==> config.mk <==
export PLATFORM = asap7
export DESIGN_NAME = key_debounce_pulse_flat
export DESIGN_NICKNAME = d
export VERILOG_FILES = /design/src/rtl/key_debounce_pulse_if.sv /design/src/rtl/key_debounce_pulse.sv /design/src/flat_wrapper.sv
export SDC_FILE = /design/constraint.sdc
export NUM_CORES = 1
export LEC_CHECK = 0
export BUFFER_PORTS_ARGS = -buffer_cell BUFx2_ASAP7_75t_R
export CAP_MARGIN = 20
export CORE_MARGIN = 1
export CORE_UTILIZATION = 51
export CORNER = BC
export CTS_CLUSTER_SIZE = 8
export DETAILED_ROUTE_END_ITERATION = 10
export GPL_ROUTABILITY_DRIVEN = 0
export PLACE_DENSITY_LB_ADDON = 0.25
export SYNTH_ARGS = -nofsm -noshare
export SYNTH_HDL_FRONTEND = slang
export SYNTH_SLANG_ARGS = --single-unit
==> constraint.sdc <==
# times in ps, capacitances in fF
create_clock -name clk -period 250 [get_ports clk]
set_clock_uncertainty 15 [all_clocks]
set_input_delay 50 -clock clk [delete_from_list [all_inputs] [get_ports clk]]
set_output_delay 50 -clock clk [all_outputs]
set_load 1 [all_outputs]
==> src/rtl/key_debounce_pulse_if.sv <==
// Push-button conditioning bundle: raw key level in,
// debounced level plus press/release pulses out.
interface key_debounce_pulse_if;
  logic key_in;
  logic key_level;
  logic key_press;
  logic key_release;

  modport master (
    output key_in,
    input  key_level,
    input  key_press,
    input  key_release
  );

  modport slave (
    input  key_in,
    output key_level,
    output key_press,
    output key_release
  );
endinterface

==> src/rtl/key_debounce_pulse.sv <==
// Synchronises and debounces a push-button; emits one-cycle
// press/release pulses with optional auto-repeat while held.
module key_debounce_pulse #(
  parameter int ACTIVE_LOW    = 1,
  parameter int STABLE_CYCLES = 4,
  parameter int REPEAT_EN     = 0,
  parameter int REPEAT_DELAY  = 16,
  parameter int REPEAT_RATE   = 8
) (
  input  logic clk,
  input  logic rst,
  key_debounce_pulse_if.slave kif
);
  localparam int MAX_A =
    (STABLE_CYCLES > REPEAT_DELAY) ? STABLE_CYCLES : REPEAT_DELAY;
  localparam int MAX_C =
    (MAX_A > REPEAT_RATE) ? MAX_A : REPEAT_RATE;
  localparam int CW = $clog2(MAX_C + 1);

  localparam logic [CW-1:0] STABLE   = CW'(STABLE_CYCLES);
  localparam logic [CW-1:0] DLY_END  = CW'(REPEAT_DELAY - 1);
  localparam logic [CW-1:0] RATE_END = CW'(REPEAT_RATE - 1);
  localparam logic [CW-1:0] ONE      = CW'(1);
  localparam logic          REL      = (ACTIVE_LOW != 0);
  localparam logic          RPT_ON   = (REPEAT_EN != 0);

  typedef enum logic [2:0] {
    IDLE,
    CHK_DN,
    HELD,
    RPT,
    CHK_UP
  } state_t;

  state_t        state_q, state_d;
  logic [CW-1:0] cnt_q, cnt_d;
  logic          sync1_q, sync2_q;
  logic          press_q, press_d;
  logic          release_q, release_d;
  logic          k;

  // Sync FFs idle at the released level so reset never looks like a press.
  always_ff @(posedge clk or posedge rst) begin
    if (rst) begin
      sync1_q   <= REL;
      sync2_q   <= REL;
      state_q   <= IDLE;
      cnt_q     <= '0;
      press_q   <= 1'b0;
      release_q <= 1'b0;
    end else begin
      sync1_q   <= kif.key_in;
      sync2_q   <= sync1_q;
      state_q   <= state_d;
      cnt_q     <= cnt_d;
      press_q   <= press_d;
      release_q <= release_d;
    end
  end

  assign k = sync2_q ^ REL;

  always_comb begin
    state_d   = state_q;
    cnt_d     = cnt_q;
    press_d   = 1'b0;
    release_d = 1'b0;
    unique case (state_q)
      IDLE: begin
        if (k) begin
          state_d = CHK_DN;
          cnt_d   = ONE;
        end
      end
      CHK_DN: begin
        if (!k) begin
          state_d = IDLE;
          cnt_d   = '0;
        end else if (cnt_q == STABLE) begin
          state_d = HELD;
          cnt_d   = '0;
          press_d = 1'b1;
        end else begin
          cnt_d = cnt_q + ONE;
        end
      end
      HELD: begin
        if (!k) begin
          state_d = CHK_UP;
          cnt_d   = ONE;
        end else if (RPT_ON && cnt_q == DLY_END) begin
          state_d = RPT;
          cnt_d   = '0;
          press_d = 1'b1;
        end else if (cnt_q != DLY_END) begin
          cnt_d = cnt_q + ONE;
        end
      end
      RPT: begin
        if (!k) begin
          state_d = CHK_UP;
          cnt_d   = ONE;
        end else if (cnt_q == RATE_END) begin
          cnt_d   = '0;
          press_d = 1'b1;
        end else begin
          cnt_d = cnt_q + ONE;
        end
      end
      CHK_UP: begin
        // A bounce back to pressed restarts the repeat delay.
        if (k) begin
          state_d = HELD;
          cnt_d   = '0;
        end else if (cnt_q == STABLE) begin
          state_d   = IDLE;
          cnt_d     = '0;
          release_d = 1'b1;
        end else begin
          cnt_d = cnt_q + ONE;
        end
      end
      default: begin
        state_d = IDLE;
        cnt_d   = '0;
      end
    endcase
  end

  assign kif.key_level   = (state_q == HELD) ||
                           (state_q == RPT)  ||
                           (state_q == CHK_UP);
  assign kif.key_press   = press_q;
  assign kif.key_release = release_q;
endmodule

==> src/flat_wrapper.sv <==
// flat-port wrapper written by rule: the top's interface ports become plain ports
module key_debounce_pulse_flat 
#(
  parameter int ACTIVE_LOW    = 1,
  parameter int STABLE_CYCLES = 4,
  parameter int REPEAT_EN     = 0,
  parameter int REPEAT_DELAY  = 16,
  parameter int REPEAT_RATE   = 8
)
  (clk, rst, kif_key_in, kif_key_level, kif_key_press, kif_key_release);
  key_debounce_pulse_if kif_i ();
  input  logic clk;
  input  logic rst;
  input wire logic [$bits(kif_i.key_in)-1:0] kif_key_in;
  output wire logic [$bits(kif_i.key_level)-1:0] kif_key_level;
  output wire logic [$bits(kif_i.key_press)-1:0] kif_key_press;
  output wire logic [$bits(kif_i.key_release)-1:0] kif_key_release;
  assign kif_i.key_in = kif_key_in;
  assign kif_key_level = kif_i.key_level;
  assign kif_key_press = kif_i.key_press;
  assign kif_key_release = kif_i.key_release;
  key_debounce_pulse #(.ACTIVE_LOW(ACTIVE_LOW), .STABLE_CYCLES(STABLE_CYCLES), .REPEAT_EN(REPEAT_EN), .REPEAT_DELAY(REPEAT_DELAY), .REPEAT_RATE(REPEAT_RATE)) u_core (.clk(clk), .rst(rst), .kif(kif_i));
endmodule
After elaboration in Yosys (flattened, before gate mapping)
Cells that the tools add are included.
{"block": "classes", "n_reduce_logical": 6, "muxes": 23, "n_eq_ne": 12, "add_sub_neg": 1}
{"cell": "two-way mux 5 bit", "count": 8}
{"cell": "case mux 5 bit (5 select lines)", "count": 1}
{"cell": "two-way mux 3 bit", "count": 6}
{"cell": "case mux 3 bit (4 select lines)", "count": 1}
{"cell": "equality test 5 x 3 -> 1 bit (second input constant)", "count": 2}
{"cell": "equality test 3 x 2 -> 1 bit (second input constant)", "count": 2}
{"cell": "two-way mux 1 bit", "count": 6}
{"cell": "!= test 3 x 1 -> 1 bit (second input constant)", "count": 2}
{"cell": "adder 5 x 1 -> 5 bit (second input constant)", "count": 1}
{"cell": "!= test 5 x 4 -> 1 bit (second input constant)", "count": 1}
{"cell": "AND reduction 4 bit", "count": 1}
{"cell": "equality test 3 x 1 -> 1 bit (second input constant)", "count": 1}
{"cell": "equality test 3 bit (second input constant)", "count": 1}
{"cell": "zero test 3 bit", "count": 1}
{"cell": "!= test 3 bit (second input constant)", "count": 1}
{"cell": "logical OR 1 bit", "count": 2}
{"cell": "!= test 2 x 1 -> 1 bit (second input constant)", "count": 1}
{"cell": "!= test 2 bit (second input constant)", "count": 1}
{"cell": "case mux 1 bit (2 select lines)", "count": 1}
{"cell": "AND reduction 2 bit", "count": 1}
{"cell": "OR reduction 2 bit", "count": 1}
{"block": "totals", "output_inout_bits": 3, "inputBits": 3, "register_bits": 12, "wordCells": 48}

Longest topological paths before layout
Gate-level depths: netlist of run 1.
{"block": "logic_depth", "depth_word": 4, "depth_mapped": 6, "mapped_depth_nobuf": 5}

Worst setup path before layout of run 1
No wires, ideal clock.
{"block": "synth_timing", "path_kind": "register to register", "start": "register u_core.cnt_q[3]", "end": "register u_core.cnt_q[0]", "path_stages_with_launch": 7, "n_path_buf": 1, "setup_time_ps": 5.9, "t_required_ps": 229.1, "arrival_time_ps": 170.7, "setup_slack_ps": 58.4, "cell_sequence": "DFFASRHQNx1 > BUFx6f > OR4x1 > OR4x1 > AOI21x1 > NAND2x1 > OA211x2"}
{"block": "synth_between", "elab_chain_cells": 4}
{"item": "from (decl)", "line_no": "key_debounce_pulse.sv:36", "source": "logic [CW-1:0] cnt_q, cnt_d;"}
{"item": "from (signal assigned)", "line_no": "key_debounce_pulse.sv:55", "source": "cnt_q <= cnt_d;"}
{"item": "equality test 5 x 3 -> 1 bit, on equally long branches", "line_no": "key_debounce_pulse.sv:79, key_debounce_pulse.sv:115, key_debounce_pulse.sv:103"}
{"item": "two-way mux 5 bit, on equally long branches", "line_no": "key_debounce_pulse.sv:79, key_debounce_pulse.sv:115, key_debounce_pulse.sv:103"}
{"item": "two-way mux 5 bit, on equally long branches", "line_no": "key_debounce_pulse.sv:112, key_debounce_pulse.sv:100, key_debounce_pulse.sv:76"}
{"item": "case mux 5 bit (5 select lines)", "line_no": "key_debounce_pulse.sv:68", "source": "unique case (state_q)"}
Parallel ways exist; a longest one is shown, timed or not.
A chain may end at the register's enable or synchronous reset.

Final worst setup path of run 1
{"block": "layout_timing", "start": "register u_core.state_q[1]", "end": "output port kif_key_level"}
{"block": "layout_between", "elab_chain_cells": 3}
{"item": "from (decl)", "line_no": "key_debounce_pulse.sv:35", "source": "state_t state_q, state_d;"}
{"item": "from (signal assigned)", "line_no": "key_debounce_pulse.sv:54", "source": "state_q <= state_d;"}
{"item": "equality test 3 x 2 -> 1 bit, on equally long branches", "line_no": "key_debounce_pulse.sv:130, key_debounce_pulse.sv:131"}
{"item": "logical OR 1 bit", "line_no": "key_debounce_pulse.sv:130", "source": "assign kif.key_level = (state_q == HELD) ||"}
{"item": "logical OR 1 bit (*)", "line_no": "key_debounce_pulse.sv:131", "source": "(state_q == RPT) ||"}
{"item": "to (decl)", "line_no": "flat_wrapper.sv:15", "source": "output wire logic [$bits(kif_i.key_level)-1:0] kif_key_level;"}
Mark *: on every way between the ends. The rest lies on a longest branch, timed or not.

==> impl_metrics.toml, run 1 <==
[floorplanning]
start_util_pct = 54.7
ios = 6
dieArea_um2 = 47.1
fp-row-count = 17
die_w_um = 6.86
dieHeight_um = 6.86
core_area_um2 = 22.1

[global_route]
grt_pass1_vias = 757
overflow = 0
grt_usage_pct = 5.59
grt_pass1_wl_um = 335
grt_max_degree = 13

[final_layout]
diodes = 0
fin_cells = 138
fin_nets = 109
syn_to_final_growth_pct = 11.0
drive_above_1_share_pct = 24.0
final_core_util_pct = 60.7

[route]
drt_iter0_drc = 11
via_per_inst = 6.02
first_pass_iters = 2
routed_wl_um = 194
wl_per_cell_um = 1.41
vias = 831
ant_nets = 0
drc = 0

[clock_tree]
clock-sinks = 12
cts-hold-fix-buffers = 0
cts_setup_buffers = 0
cts_tree = "done"
cts_resized = 0
insertion_delay_ps = 30
clkTransAtPathRegs_ps = 15
numCtsBuffers = 3
h-tree-depth = 1
clockBufferDepth = 2
root_buffer = "BUFx2"

[sta]
worst_slew_pin_slew_ps = 78.1
setup_viol = 0
fin_crit_ps = 236
timing.fmax_mhz = 4240
hold_violations = 0
fin_tns_setup_ps = 0
rsz0062_at_grt = "false"
worst_slack_ps = 14.1
slew_headroom_pct = 75.6
slew_viol_final = 0
post-route-period-util_pct = 94.4

[logic_synthesis]
synthDistinctLibCells = 26
synth_top_area_share_pct = 37.7
synthTopCellsByArea = "DFFASRHQNx1 (38%), NAND2x1 (8.0%), AO21x1 (5.8%), BUFx6f (4.8%), INVx1 (4.7%)"
netlist_instances = 90
async_flop_share_pct = 100
synth_top_area_cell = "DFFASRHQNx1"
synthesis.area_um2 = 12.1
ys_ff_latch = 12
ys.flop_type = "DFFASRHQNx1"
synthTopCellsByCount = "INVx1 (13), DFFASRHQNx1 (12), NAND2x1 (11), AO21x1 (8)"
ys.warnings.count = 1
syn_avg_cell_area_um2 = 0.134
yosysSeqAreaShare_pct = 37.7
yosys.cell_count.top_type = "INVx1"

[min_path]
min_path_type = "in2reg"
hold_end = "u_core.sync1_q$_DFF_PP1_"
hold_path_depth = 1
worstHoldStart = "kif_key_in"

[place]
portBuffers = 5
pre_cts_ws_ps = 42.2
hpwl_um = 146
place_inst = 135

[critical_path]
reg2reg_to = "u_core.cnt_q[0]$_DFFE_PP0P_"
start_kind = "flop"
rr_startpoint = "u_core.cnt_q[1]$_DFFE_PP0P_"
rr_worst_depth = 5
ff2ff_setup_slack_ps = 38
cp-end-kind = "output pin"
worstPathRequired_ps = 185
cp.arrival_ps = 171
critical_path_class = "reg2out"
cp_max_fo = 9

[power]
p_per_area_nw_per_um2 = 9690
finalPower_w = 0.000130
leakage_nw = 6.36
vdd.ir_drop.worst_mv = 3.61

[job]
max_cap_viol_count = 0

[status]
status = "completed"
[flip-flops by register name (all words and copies together), names as in the netlist]
name	cells
u_core.cnt_q	5
u_core.state_q	3
u_core.kif.key_press	1
u_core.kif.key_release	1
u_core.sync1_q	1
u_core.sync2_q	1
[through the flow]
step           hold WS, ps  cell area (um^2)
4_1_cts               3.13              13.4
2_1_floorplan         15.8              12.5
3_3_place_gp          16.3              13.2
5_1_grt               1.68              13.4
6_report              3.42              13.4
3_5_place_dp          16.8              13.2
[layout make-up]
class                      count  area, um^2
multi-input combinational     58        6.08
inverter                      13       0.569
clock buffer                   3       0.219
tie                           12       0.525
tap                           34       0.991
timing repair buffer           6       0.452
fill                         156        8.68
sequential                    12        4.55
[metal layers]
layer  global-route usage, %  up-vias  wire length [um]
M1                         -      319                 -
M2                      12.5      467                77
M3                      10.5       38                95
M4                      1.97        7                14
M5                      2.45        0                 6
M6                         0        0                 0
M7                         0        -                 0
[report_power, final]
part / internal [W] / total [W] / leakage [nW] / switching, W
combinational: 0.0000151 / 0.0000314 / 4.95 / 0.0000162
clock: 0.0000162 / 0.0000384 / 0.130 / 0.0000222
sequential: 0.0000517 / 0.0000599 / 1.28 / 0.00000824
total: 0.0000830 / 0.000130 / 6.36 / 0.0000467
[cells by family (layout without fill, tap and decap cells)]
kind of cell | Yosys count | in the layout | share of synthesized area (%)
simple gates | 32 | 32 | 25.3
compound gates | 25 | 25 | 23.8
buf+inv | 19 | 22 | 11.5
flops | 12 | 12 | 37.7
other cells | 1 | 12 | 0.363
xor+xnor | 1 | 1 | 1.33
[worst max-delay path, cell delays in order (launching register included)]
cell         delay [ps]
DFFASRHQNx1          67
NAND2x1              25
NOR2x1               15
AO21x1               19
BUFx2                14
[cells in the final DEF, fill, tap and decap left out]
master	instances
NAND2x1	11
AO31x2	1
AO21x1	8
OA211x2	3
OR2x2	4
OR3x1	4
OA21x2	2
NOR2x1	2
BUFx2	8
AO22x1	3
AND5x1	1
OAI22x1	1
XNOR2x2	1
DFFASRHQNx1	12
BUFx3	1
AO221x1	1
OR4x1	4
OR2x4	2
AND4x2	1
AOI21x1	3
NOR3x1	1
TIEHIx1	12
AND2x2	2
OAI21x1	3
INVx1	13
[worst max-delay path by stage]
stage,start,end,slack [ps],depth (start not counted)
after CTS,u_core.state_q[1]$_DFFE_PP0P_,kif_key_level,14,4
after global placement,u_core.cnt_q[1]$_DFFE_PP0P_,u_core.cnt_q[0]$_DFFE_PP0P_,44,5
final,u_core.state_q[1]$_DFFE_PP0P_,kif_key_level,14,4
after global routing,u_core.state_q[1]$_DFFE_PP0P_,kif_key_level,6,4
after floorplan,u_core.cnt_q[3]$_DFFE_PP0P_,u_core.cnt_q[0]$_DFFE_PP0P_,58,6
after detailed placement,u_core.cnt_q[1]$_DFFE_PP0P_,u_core.cnt_q[0]$_DFFE_PP0P_,42,5
No activity file was read; power rests on OpenSTA's default activity.
==> inputs of run 2 (changes only) <==
Settings changed: ABC_AREA set to 1.
==> run 2 against run 1 <==
Hold slack worse by 1.1 ps. Non-clock buffer count down 1. Via count down 4.3%. Total power rose to 2.7 times the previous value. Critical path depth is the same. Combinational power increased to 5.8 times the previous value. Critical path type unchanged. Setup slack better by 5.5 ps.
==> impl_metrics.toml, run 2 <==
[route]
wl_m3_um = 97
drc = 0
vias = 795
ant_nets = 0
wl_per_cell_um = 1.24
wl_m2_um = 64
wl_m4_um = 15
routed_wl_um = 180
drt_iter0_drc = 27
via_per_inst = 5.48
first_pass_iters = 2

[sta]
worst_slew_pin_slew_ps = 76.5
slew_viol_final = 0
fin_crit_ps = 230
worst_slack_ps = 19.6
timing.fmax_mhz = 4340
hold_violations = 0
rsz0062_at_grt = "false"
holdWs_ps = 2.30
slew_headroom_pct = 76.1
post-route-period-util_pct = 92.2
fin_tns_setup_ps = 0
setup_viol = 0

[clock_tree]
cts-hold-fix-buffers = 0
cts_tree = "done"
clkTransAtPathRegs_ps = 17
cts_setup_buffers = 0
cts_resized = 0
clock-sinks = 12
root_buffer = "BUFx2"
h-tree-depth = 1
numCtsBuffers = 3
clockBufferDepth = 2
insertion_delay_ps = 30

[status]
status = "completed"

[critical_path]
rr_startpoint = "u_core.state_q[1]$_DFFE_PP0P_"
rr_worst_depth = 6
crit_start = "u_core.state_q[1]$_DFFE_PP0P_"
worstPathRequired_ps = 185
critical_path_class = "reg2out"
cp_slowest_cell = "DFFASRHQNx1"
critPathTopFamily = "flip-flops"
max_stage_delay_ps = 62
cp-end-kind = "output pin"
critPathBufInv = 2
reg2reg_to = "u_core.state_q[1]$_DFFE_PP0P_"
start_kind = "flop"
cp_max_fo = 7
cp.arrival_ps = 165
crit_chain = "NAND2x2, INVx1, AO21x1, BUFx2"
ff2ff_setup_slack_ps = 58

[power]
seq_power_share_pct = 30.9
swShare_pct = 49.6
clock_power_share_pct = 17.0
power_frac_comb_pct = 52.2
switching_power_w = 0.000171
vdd.ir_drop.worst_mv = 6.82
internal_power_w = 0.000174
leakage_nw = 6.38
p_per_area_nw_per_um2 = 24800
finalPower_w = 0.000346

[logic_synthesis]
syn_avg_cell_area_um2 = 0.129
synth_top_area_share_pct = 38.0
async_flop_share_pct = 100
synthTopCellsByArea = "DFFASRHQNx1 (38%), OAI21x1 (9.7%), NAND2x1 (8.8%), NOR2x1 (7.3%), INVx1 (6.9%)"
ys.warnings.count = 1
synthDistinctLibCells = 22
yosysSeqAreaShare_pct = 38.0
ys_ff_latch = 12
netlist_instances = 93
synthesis.area_um2 = 12.0
yosys.cell_count.top_type = "INVx1"
synthTopCellsByCount = "INVx1 (19), DFFASRHQNx1 (12), NAND2x1 (12), NOR2x1 (10), OAI21x1 (10)"
synth_top_area_cell = "DFFASRHQNx1"
ys.flop_type = "DFFASRHQNx1"

[final_layout]
mostFrequentLayoutCells = "INVx1 (19), NAND2x1 (12), DFFASRHQNx1 (12), TIEHIx1 (12)"
diodes = 0
reg_top3 = "u_core.cnt_q: 5 flops, u_core.state_q: 3 flops"
fin_nets = 115
syn_to_final_growth_pct = 16.7
fillers = 105
largest_reg_flops = 5
layout_commonest_cell = "INVx1"
regMostFlops = "u_core.cnt_q"
drive_above_1_share_pct = 16.2

[min_path]
min_path_type = "in2reg"
hold_end = "u_core.sync1_q$_DFF_PP1_"
hold_path_depth = 1
worstHoldStart = "kif_key_in"

[floorplanning]
ios = 6
fp-row-count = 17
dieHeight_um = 6.84
dieArea_um2 = 46.8
core_area_um2 = 22.1
die_w_um = 6.84
start_util_pct = 54.3

[global_route]
grt_pass1_vias = 740
overflow = 0
grt_max_degree = 13
grt_pass1_wl_um = 327
grt_usage_pct = 5.33

[place]
hpwl_um = 149
pre_cts_ws_ps = 54.9
portBuffers = 5

[job]
max_cap_viol_count = 0
## run 2: cell count changes after synthesis, moves of 3 or more
cell and change:
NOR2x1 +8, OA211x2 -3, AO22x1 -3, OR3x1 -4
OAI21x1 +7, OR2x2 -4, INVx1 +6, OR4x1 -3
BUFx6f -3, NAND2x2 +3
## run 2: power groups by stage
stage	clock network, W	logic (W)	registers, W
floorplan	0	0.000173	0.0000994
global placement	0	0.000179	0.000107
detailed placement	0	0.000180	0.000108
CTS	0.0000597	0.000181	0.000107
global route	0.0000623	0.000191	0.000108
finish	0.0000586	0.000181	0.000107
## run 2: cells by family after synthesis
group,count (synthesis),synth area share (%)
compound gates,21,20.0
xor+xnor,1,1.34
buf+inv,22,9.38
flops,12,38.0
other cells,1,0.365
simple gates,36,30.9
## run 2: cell type report
cell class                 instances  area [um^2]  share of cell area [%]
multi-input combinational         58         6.25                    44.8
sequential                        12         4.55                    32.6
tap                               34        0.991                    7.10
inverter                          20        0.889                    6.37
tie                               12        0.525                    3.76
clock buffer                       4        0.394                    2.82
timing repair buffer               5        0.365                    2.61
## run 2: how the worst max path moves through the flow
| stage | end | slack (ps) | cells after the start |
|---|---|---|---|
| floorplan | u_core.state_q[1]$_DFFE_PP0P_ | 69 | 6 |
| global placement | kif_key_level | 57 | 4 |
| detailed placement | kif_key_level | 55 | 4 |
| CTS | kif_key_level | 19 | 4 |
| global route | kif_key_level | 12 | 4 |
| finish | kif_key_level | 20 | 4 |
## run 2: layer usage
layer | part of all wire, % | GRT usage (%)
M5 | 1.1 | 1.58
M7 | 0 | 0
M3 | 54 | 10.8
M4 | 8.3 | 1.72
M2 | 36 | 11.9
M6 | 0 | 0
## run 2: stage by stage
step	area, um^2	std cells	util [%]
after global placement	13.6	141	61.5
after detailed placement	13.6	141	61.5
after floorplan	12.5	104	-
after global routing	14.0	145	63.3
final	14.0	145	63.3
after CTS	14.0	145	63.3
==> inputs of run 3 (changes only) <==
Settings changed: BUFFER_PORTS_ARGS -buffer_cell BUFx2_ASAP7_75t_R to unset, DONT_BUFFER_PORTS set to 1.
==> run 3 against run 2 <==
Wire length is 7.2% higher. Global-route usage is 0.23 points higher. Clock power about the same. Setup slack better by 9.9 ps. Final cell count fell by 2.8%. Critical path type unchanged. Critical endpoint unchanged. Largest cell class unchanged.
==> impl_metrics.toml, run 3 (synthesized netlist as in run 2, its figures left out) <==
[status]
status = "completed"

[final_layout]
reg_top3 = "u_core.cnt_q: 5 flops, u_core.state_q: 3 flops"
regMostFlops = "u_core.cnt_q"
fin_cells = 141
drive_above_1_share_pct = 13.1
fin_area_um2 = 13.7
fillers = 122
diodes = 0
fin_nets = 111
layout_commonest_cell = "INVx1"
syn_to_final_growth_pct = 14.3
mostFrequentLayoutCells = "INVx1 (19), NAND2x1 (12), DFFASRHQNx1 (12), TIEHIx1 (12)"
largest_reg_flops = 5

[min_path]
min_path_type = "in2reg"

[sta]
post-route-period-util_pct = 88.2
rsz0062_at_grt = "false"
slew_headroom_pct = 74.9
hold_violations = 0
timing.fmax_mhz = 4540
worst_slew_pin_slew_ps = 80.3
slew_viol_final = 0
fin_crit_ps = 221
setup_viol = 0
worst_slack_ps = 29.5
fin_tns_setup_ps = 0

[clock_tree]
numCtsBuffers = 3
insertion_delay_ps = 30
clockBufferDepth = 2
cts_tree = "done"
h-tree-depth = 1
clock-sinks = 12
clkTransAtPathRegs_ps = 18
root_buffer = "BUFx2"

[place]
pre_cts_ws_ps = 57.0
place_inst = 136
hpwl_um = 159
place_area_um2 = 13.2
portBuffers = 0

[job]
max_cap_viol_count = 0

[route]
vias = 797
wl_m2_um = 70
wl_m4_um = 18
drt_iter0_drc = 16
via_per_inst = 5.65
wl_m3_um = 103
ant_nets = 0
wl_per_cell_um = 1.37
drc = 0
routed_wl_um = 193
first_pass_iters = 2

[power]
switching_power_w = 0.000172
finalPower_w = 0.000342
leakage_nw = 6.15
seq_power_share_pct = 31.2
power_frac_comb_pct = 51.7
swShare_pct = 50.1
vdd.ir_drop.worst_mv = 9.17
clock_power_share_pct = 17.2
internal_power_w = 0.000171
p_per_area_nw_per_um2 = 25000

[critical_path]
critical_path_class = "reg2out"
critPathTopFamily = "flip-flops"
critPathBufInv = 1
cp-end-kind = "output pin"
max_stage_delay_ps = 63
cp_max_fo = 6
start_kind = "flop"
cp.arrival_ps = 156
cp_slowest_cell = "DFFASRHQNx1"
crit_chain = "INVx2, NOR2x1, AO21x1"
worstPathRequired_ps = 185

[floorplanning]
ios = 6
dieArea_um2 = 46.8
start_util_pct = 54.3
dieHeight_um = 6.84
die_w_um = 6.84
core_area_um2 = 22.1
fp-row-count = 17

[global_route]
overflow = 0
grt_max_degree = 13
grt_usage_pct = 5.56
grt_pass1_wl_um = 342
grt_pass1_vias = 765
[run 3: worst register-to-register path, stage by stage, from the launching register on]
cell         delay (ps)
DFFASRHQNx1          61
NAND2x2              29
NOR2x1               17
NAND2x1              17
AOI21x1              15
INVx1                12
AO31x2               17
[run 3: layer usage]
layer,part of all wire (%),GRT usage (%)
M6,0,0
M4,9.3,2.14
M5,0.52,1.05
M3,53,11.4
M7,0,0
M2,36,12.4
[run 3: timing repair]
action	CTS	global route
endpoints found under the hold margin	1	0
setup buffers	0	0
gates resized for setup	0	0
hold buffers	1	0
[run 3: power by group through the flow]
stage                     Combinational [W]  Clock [W]  Sequential, W
final                              0.000177  0.0000587       0.000107
after floorplan                    0.000173          0      0.0000994
after detailed placement           0.000176          0       0.000109
after global routing               0.000185  0.0000612       0.000109
after global placement             0.000176          0       0.000108
after CTS                          0.000177  0.0000594       0.000107
[run 3: worst paths after layout]
check | cells after the start | slack [ps] | end | startpoint
max | 3 | 29 | kif_key_level | u_core.state_q[2]$_DFFE_PP0P_
min in group asynchronous | 1 | 7 | u_core.kif.key_press$_DFF_PP0_ | rst
max in group asynchronous | 1 | 174 | u_core.sync2_q$_DFF_PP1_ | rst
min | 1 | 1 | u_core.sync1_q$_DFF_PP1_ | kif_key_in
max reg2reg | 6 | 55 | u_core.state_q[1]$_DFFE_PP0P_ | u_core.state_q[1]$_DFFE_PP0P_
min reg2reg | 1 | 20 | u_core.sync2_q$_DFF_PP1_ | u_core.sync1_q$_DFF_PP1_
[run 3: layout make-up]
cell class | instances | area, um^2 | area share (%)
Multi-Input combinational cell | 58 | 6.25 | 45.7
Clock buffer | 4 | 0.394 | 2.88
Sequential cell | 12 | 4.55 | 33.3
Tie cell | 12 | 0.525 | 3.84
Tap cell | 34 | 0.991 | 7.25
Inverter | 20 | 0.889 | 6.50
Timing Repair Buffer | 1 | 0.0729 | 0.533
[run 3: per-stage QoR]
stage                     utilization, %  hold slack [ps]
after floorplan                        -             15.8
after global placement              59.9             20.3
after detailed placement            59.9             20.3
after CTS                           62.0             1.38
after global routing                62.0            0.431
final                               62.0             1.49
